### config.mk
export PLATFORM = ihp-sg13g2
export DESIGN_NAME = io_display
export DESIGN_NICKNAME = d
export VERILOG_FILES = /design/src/rtl/io_display.sv
export SDC_FILE = /design/constraint.sdc
export NUM_CORES = 1
export LEC_CHECK = 0
export BUFFER_PORTS_ARGS = -buffer_cell sg13g2_buf_2
export CORE_UTILIZATION = 58
export DETAILED_ROUTE_END_ITERATION = 16
export GPL_TIMING_DRIVEN = 0
export PLACE_DENSITY = 0.9
export SKIP_CTS_REPAIR_TIMING = 1
export SYNTH_ARGS = -nofsm -noshare
export SYNTH_HDL_FRONTEND = slang
export SYNTH_SLANG_ARGS = --single-unit
### constraint.sdc
create_clock -name CLK -period 2.4 [get_ports CLK]
set_clock_uncertainty 0.05 [all_clocks]
set_input_delay 0.12 -clock CLK [delete_from_list [all_inputs] [get_ports CLK]]
set_output_delay 0.12 -clock CLK [all_outputs]
set_load 0.05 [all_outputs]
### src/rtl/io_display.sv
// io_display -- four-digit multiplexed seven-segment driver.
//
// Scans four digits, holding each active for REFRESH_DIV clock cycles. Digit 0 shows the
// CPU result nibble (led); digits 1..3 show sw[3:0], sw[7:4] and sw[11:8]. sw[15:12] is
// not used. AN and seg come straight from flops and change on the same edge, one cycle
// behind the digit index and input sampling.
//
// Optional feature: define IO_DISPLAY_DP_EN to light the decimal point on digit 0 as a
// marker for the result digit. Without it the decimal point stays dark.
//
// Ports:
//   CLK        system clock, rising edge
//   key_reset  asynchronous reset, active high; blanks the display
//   sw[15:0]   switch operand, sw[11:0] displayed
//   led[3:0]   CPU result nibble, displayed on digit 0
//   AN[3:0]    digit enables, active low, one-hot-low
//   seg[7:0]   segments, active low; seg[7]=dp, seg[6:0]=g..a
module io_display #(
  parameter int unsigned REFRESH_DIV = 100_000
) (
  input  logic        CLK,
  input  logic        key_reset,
  input  logic [15:0] sw,
  input  logic [3:0]  led,
  output logic [3:0]  AN,
  output logic [7:0]  seg
);

  // A divide of 1 needs no counting bits; keep one bit so the vector stays legal.
  localparam int unsigned CntW = (REFRESH_DIV > 1) ? $clog2(REFRESH_DIV) : 1;
  localparam logic [CntW-1:0] CntMax = CntW'(REFRESH_DIV - 1);

  logic [CntW-1:0] cnt_q, cnt_d;
  logic [1:0]      idx_q, idx_d;
  logic            wrap;

  logic [3:0] nibble;
  logic [3:0] an_d;
  logic [6:0] hex;
  logic       dp;
  logic [7:0] seg_d;

  // Refresh counter and digit index.
  always_comb begin
    wrap  = (cnt_q == CntMax);
    cnt_d = wrap ? '0 : cnt_q + CntW'(1);
    idx_d = wrap ? idx_q + 2'd1 : idx_q;
  end

  always_ff @(posedge CLK or posedge key_reset) begin
    if (key_reset) begin
      cnt_q <= '0;
      idx_q <= 2'd0;
    end else begin
      cnt_q <= cnt_d;
      idx_q <= idx_d;
    end
  end

  // Digit select and hex decode from the current index, registered below.
  always_comb begin
    nibble = 4'h0;
    an_d   = 4'b1111;
    unique case (idx_q)
      2'd0: begin nibble = led;      an_d = 4'b1110; end
      2'd1: begin nibble = sw[3:0];  an_d = 4'b1101; end
      2'd2: begin nibble = sw[7:4];  an_d = 4'b1011; end
      2'd3: begin nibble = sw[11:8]; an_d = 4'b0111; end
      default: begin nibble = 4'h0;  an_d = 4'b1111; end
    endcase
  end

  always_comb begin
    hex = 7'h7F;
    unique case (nibble)
      4'h0: hex = 7'h40;
      4'h1: hex = 7'h79;
      4'h2: hex = 7'h24;
      4'h3: hex = 7'h30;
      4'h4: hex = 7'h19;
      4'h5: hex = 7'h12;
      4'h6: hex = 7'h02;
      4'h7: hex = 7'h78;
      4'h8: hex = 7'h00;
      4'h9: hex = 7'h10;
      4'hA: hex = 7'h08;
      4'hB: hex = 7'h03;
      4'hC: hex = 7'h46;
      4'hD: hex = 7'h21;
      4'hE: hex = 7'h06;
      4'hF: hex = 7'h0E;
      default: hex = 7'h7F;
    endcase
  end

  always_comb begin
`ifdef IO_DISPLAY_DP_EN
    dp = (idx_q == 2'd0) ? 1'b0 : 1'b1;
`else
    dp = 1'b1;
`endif
    seg_d = {dp, hex};
  end

  // AN and seg share one register stage so a digit never pairs with a stale pattern.
  always_ff @(posedge CLK or posedge key_reset) begin
    if (key_reset) begin
      AN  <= 4'b1111;
      seg <= 8'hFF;
    end else begin
      AN  <= an_d;
      seg <= seg_d;
    end
  end

endmodule

==> results.cfg, run 1 <==
[synthesis]
syn-num-nets = 161
ys_seq_elements = 30
synth-seq-area-share = 0.5657
syn_inst = 139
avgSynthCellArea_sq_um = 18.69
synthDistinctLibCells = 25
yosys_warnings = 1
netlist_area_sq_um = 2598

[worst_setup_path]
slowest_delay_ns = 0.30
critPathKind = flip-flop to flip-flop
crit_top_cell = nand4_1
startpoint_type = flip-flop
path_max_fanout = 7
arrival_ns = 1.51
cp-end-kind = flip-flop
path_cells = nand4_1 -> nor3_2 -> nand4_1 -> or2_1 -> mux2_1
crit_slowest_cell = nor3_2
cp.required_ns = 2.45
cp_num_buf_inv = 0
crit_family = simple AND/OR/NAND/NOR gates

[detailed_routing]
drc = 0
routed_wl_um = 4167
vias = 1034
routedWlPerCell_um = 22.40
routed_via_density = 5.559
drt_iter0_markers = 59
dr.pass1.iters = 4
antenna_left = 0

[timing]
min_period_over_period = 0.6087
hold_viol_final = 0
slew_violations = 0
setup_tns_ns = 0
min_period_ns = 1.461
finalSetupViolations = 0
worst_pin_slew_ns = 0.2826
fin_ws_ns = 0.9390
max_slew_margin = 0.8873
drv_fanout = 0
rsz0062_at_grt = false
fmaxAchievable_mhz = 684.5

[run]
max-cap-violations = 0

[pwr]
irDropWorstVdd_v = 0.002477
p_total_mw = 0.9097
p_leak_nw = 94.55
p_sw_mw = 0.1444
p_int_mw = 0.7652
pwr-share-comb = 0.069
power.share.clock = 0.197
power_density_nw_per_um2 = 303.0
seq_power_share = 0.735
p_sw_frac = 0.1587

[floorplan]
tap_cells = 0
die_y_um = 101.9
ioPinCount = 34
start_util = 0.6104
die_w_um = 101.9
fp.coreArea_sq_um = 4257
die_area_sq_um = 10390
row_count = 17

[place]
dpl.hpwl_um = 3289
place_ws_ns = 0.9605
io_buffers = 28
gp_congestion = 0.4929

[worst_hold_path]
hold_class = input port to async pin

[global_routing]
grt_pass1_vias = 1087
track_usage = 0.06135
grt_antenna_before_repair = 0
grt_start_max_net_pins = 9
grt_overflow = 0
grt_pass1_wl_um = 6840

[finish]
area_delta_synth_final_pct = 15.57
layout.cells.most_common = buf_2
diodes = 0
mostFrequentLayoutCells = buf_2 (39), dfrbpq_1 (30), inv_1 (21), nor2_1 (18), xnor2_1 (13)
layout-drive-gt1-share = 0.2151
final_net_count = 208

[clock_tree]
cts_tree = done
cts_buffers = 9
cts.sinks = 30
root_buffer = buf_2
cts.path.max_buffers = 2
htreeDepth = 3
clk_latency_ns = 0.22
clk_pin_slew_ns = 0.05

[outcome]
outcome = finished, final reports clean
[Yosys cell counts, drive strengths merged]
library cell   n  share of area
xor2           4          0.022
nand2b         4          0.014
or2            2         0.0070
nor3           4          0.017
o21ai          1         0.0035
a221oi         2          0.011
nor2          18          0.050
mux2           1         0.0070
nand4          4          0.017
and2           6          0.021
nand2          8          0.022
tiehi          1         0.0028
and4           2          0.011
xnor2         13          0.073
inv           19          0.040
buf            4          0.013
a21oi          2         0.0070
dfrbpq        30           0.57
a22oi          2         0.0084
nand3          4          0.014
nor2b          3          0.010
and3           1         0.0049
mux4           4          0.059
[layer usage]
| layer | wire (um) | track usage | vias to the layer above |
|---|---|---|---|
| Metal2 | 2567 | 0.1802 | 451 |
| Metal1 | - | - | 566 |
| Metal3 | 1490 | 0.07948 | 17 |
| Metal5 | 0 | 0 | - |
| Metal4 | 110 | 0 | 0 |
[sequential cells by signal, indices dropped and copies added (netlist names)]
| register | count |
|---|---|
| seg | 7 |
| cnt_q | 17 |
| idx_q | 2 |
| AN | 4 |
[worst register-to-register path: stages (launching register included)]
cell and delay (ns):
dfrbpq_1 0.23, nand4_1 0.27, nor3_2 0.31, nand4_1 0.21
or2_1 0.15, mux2_1 0.13
[through the flow]
step | cell area, sq um | std cells | hold slack, ns | utilization
2_1_floorplan | 2598 | 139 | 0.2106 | -
3_3_place_gp | 2852 | 167 | 0.2237 | 0.6701
3_5_place_dp | 2910 | 175 | 0.2375 | 0.6837
4_1_cts | 3003 | 186 | 0.1674 | 0.7055
5_1_grt | 3003 | 186 | 0.1619 | 0.7055
6_report | 3003 | 186 | 0.1788 | 0.7055
[kinds of logic after synthesis]
family / Yosys count / share of synthesized area
AND/OR/NAND/NOR: 56 / 0.1886
other: 1 / 0.002793
flip-flops: 30 / 0.5657
XOR/XNOR: 17 / 0.09497
buffers and inverters: 23 / 0.05238
multiplexers: 5 / 0.06564
AO/OA/AOI/OAI: 7 / 0.03000
[area by class of cell]
class,count,area [sq um]
Timing Repair Buffer,36,312.1
Buffer,4,32.66
Tie cell,1,7.258
Clock buffer,9,81.65
Fill cell,199,1254
Clock inverter,2,10.89
Inverter,19,103.4
Sequential cell,30,1470
Multi-Input combinational cell,85,985.2
[path summary, 6_finish.rpt]
kind,startpoint,slack (ns),endpoint,cells after the start
hold reg to reg,cnt_q[1],0.25,cnt_q[1],1
setup reg to reg,cnt_q[0],0.94,cnt_q[16],5
max in group asynchronous,key_reset,1.59,cnt_q[1],5
setup / recovery,cnt_q[0],0.94,cnt_q[16],5
min in group CLK,led[2],0.25,seg[2],4
hold / removal,key_reset,0.18,cnt_q[6],3
[power groups by stage]
| stage | sequential, mW | clock (mW) | combinational (mW) |
|---|---|---|---|
| after detailed placement | 0.677 | 0 | 0.0626 |
| after floorplan | 0.677 | 0 | 0.0387 |
| final | 0.668 | 0.179 | 0.0625 |
| after CTS | 0.668 | 0.186 | 0.0628 |
| after global routing | 0.667 | 0.210 | 0.0676 |
| after global placement | 0.677 | 0 | 0.0574 |
Note: power is estimated with default switching activity, not from simulation.
==> inputs of run 2 (changes only) <==
CORE_ASPECT_RATIO = 0.8   (was default)
CORE_UTILIZATION = 54   (was 58)
PLACE_DENSITY = 0.85   (was 0.9)
clock period = 1.45 ns   (was 2.4 ns; I/O delays follow)
==> results.cfg, run 2 (synthesized netlist as in run 1, its figures left out) <==
[timing]
finalSetupViolations = 0
fin_ws_ns = 0.1068
hold_viol_final = 0
rsz0062_at_grt = false
slew_violations = 0
setup_tns_ns = 0
worst_pin_slew_ns = 0.2177
max_slew_margin = 0.9132
min_period_ns = 1.343
fmaxAchievable_mhz = 744.5
drv_fanout = 0
min_period_over_period = 0.9263

[global_routing]
grt_overflow = 0
grt_antenna_before_repair = 0
grt_pass1_wl_um = 6753
track_usage = 0.05678
grt_start_max_net_pins = 9
grt_pass1_vias = 1049

[detailed_routing]
dr.pass1.iters = 4
routed_via_density = 5.490
dr_wl_metal4_um = 38
drc = 0
routed_wl_um = 4257
routed-wl-metal3_um = 1681
vias = 1054
drt_iter0_markers = 72
routedWlPerCell_um = 22.17
wl_metal2_um = 2536
antenna_left = 0

[pwr]
pwr-share-comb = 0.064
p_total_mw = 1.624
p_sw_frac = 0.1534
seq_power_share = 0.683
p_sw_mw = 0.2492
irDropWorstVdd_v = 0.003996
power.share.clock = 0.253
p_leak_nw = 118.9
p_int_mw = 1.375
power_density_nw_per_um2 = 524.2

[clock_tree]
root_buffer = buf_4
cts.sinks = 30
cts_buffers = 9
clk_latency_ns = 0.21
clk_pin_slew_ns = 0.04
cts_tree = done
htreeDepth = 3
cts.path.max_buffers = 2

[finish]
area_delta_synth_final_pct = 19.27
reg_top3 = cnt_q (17), seg (7), AN (4)
largest_register = cnt_q
layout.cells.most_common = buf_2
mostFrequentLayoutCells = buf_2 (32), dfrbpq_1 (30), inv_1 (21), nor2_1 (18), buf_1 (14)
layout-drive-gt1-share = 0.2188
largest_reg_flops = 17
diodes = 0
final_net_count = 214
final_cells = 192

[floorplan]
start_util = 0.5559
fp.coreArea_sq_um = 4674
row_count = 16
tap_cells = 0
die_y_um = 97.04
die_area_sq_um = 10920
die_w_um = 112.6
ioPinCount = 34

[worst_setup_path]
cp.required_ns = 1.49
path_max_fanout = 5
r2r_end = cnt_q[16]
cp-end-kind = flip-flop
r2r_setup_slack_ns = 0.11
reg2reg_from = cnt_q[0]
critPathKind = flip-flop to flip-flop
startpoint_type = flip-flop
arrival_ns = 1.38
r2r_cells = 7

[place]
place_inst = 175
io_buffers = 28
dpl.hpwl_um = 3308
place_ws_ns = -0.001036
gp_congestion = 0.6269

[run]
max-cap-violations = 0

[outcome]
outcome = finished, final reports clean

[worst_hold_path]
hold_class = input port to async pin
==> run 2: changes by cell type in the layout (fill, tap and decap cells not counted) <==
cell | before | now
buf_2 | 39 | 32
buf_1 | 10 | 14
buf_4 | 0 | 9
==> run 2: critical path, stage by stage (launching register included) <==
cell	delay [ns]
dfrbpq_1	0.23
nand4_1	0.12
buf_2	0.12
buf_1	0.07
nor3_2	0.13
nand4_1	0.22
or2_1	0.15
mux2_1	0.13
==> run 2: layout make-up <==
type / instances / area [sq um]
Buffer: 4 / 32.66
Fill cell: 215 / 1575
Multi-Input combinational cell: 85 / 985.2
Clock inverter: 2 / 10.89
Clock buffer: 9 / 130.6
Sequential cell: 30 / 1470
Timing Repair Buffer: 42 / 359.3
Inverter: 19 / 103.4
Tie cell: 1 / 7.258
==> run 2: worst max-delay path by stage <==
stage	startpoint	endpoint	slack (ns)
after global routing	idx_q[1]	seg[3]	0.03
after CTS	cnt_q[0]	cnt_q[16]	-0.01
after detailed placement	idx_q[1]	seg[3]	-0.001
after floorplan	cnt_q[0]	cnt_q[16]	0.21
final	cnt_q[0]	cnt_q[16]	0.11
after global placement	cnt_q[0]	cnt_q[16]	0.06
==> run 2: metrics by stage <==
stage / cell area (sq um) / utilization / hold slack [ns]
after detailed placement: 2910 / 0.6227 / 0.2363
final: 3099 / 0.6630 / 0.1457
after floorplan: 2598 / - / 0.2106
after global placement: 2852 / 0.6102 / 0.2225
after global routing: 3099 / 0.6630 / 0.1541
after CTS: 3052 / 0.6530 / 0.1470
==> run 2: routing by layer <==
metal / up-vias / GRT usage / part of all wire
Metal2: 459 / 0.1550 / 0.60
Metal5: - / 0 / 0
Metal3: 16 / 0.08118 / 0.39
Metal1: 579 / - / -
Metal4: 0 / 0 / 0.0089
==> run 2: power groups by stage <==
| stage | Combinational [mW] | Sequential (mW) | Clock (mW) |
|---|---|---|---|
| CTS | 0.104 | 1.11 | 0.420 |
| global route | 0.111 | 1.11 | 0.463 |
| detailed placement | 0.104 | 1.12 | 0 |
| finish | 0.104 | 1.11 | 0.411 |
| floorplan | 0.0641 | 1.12 | 0 |
| global placement | 0.0956 | 1.12 | 0 |
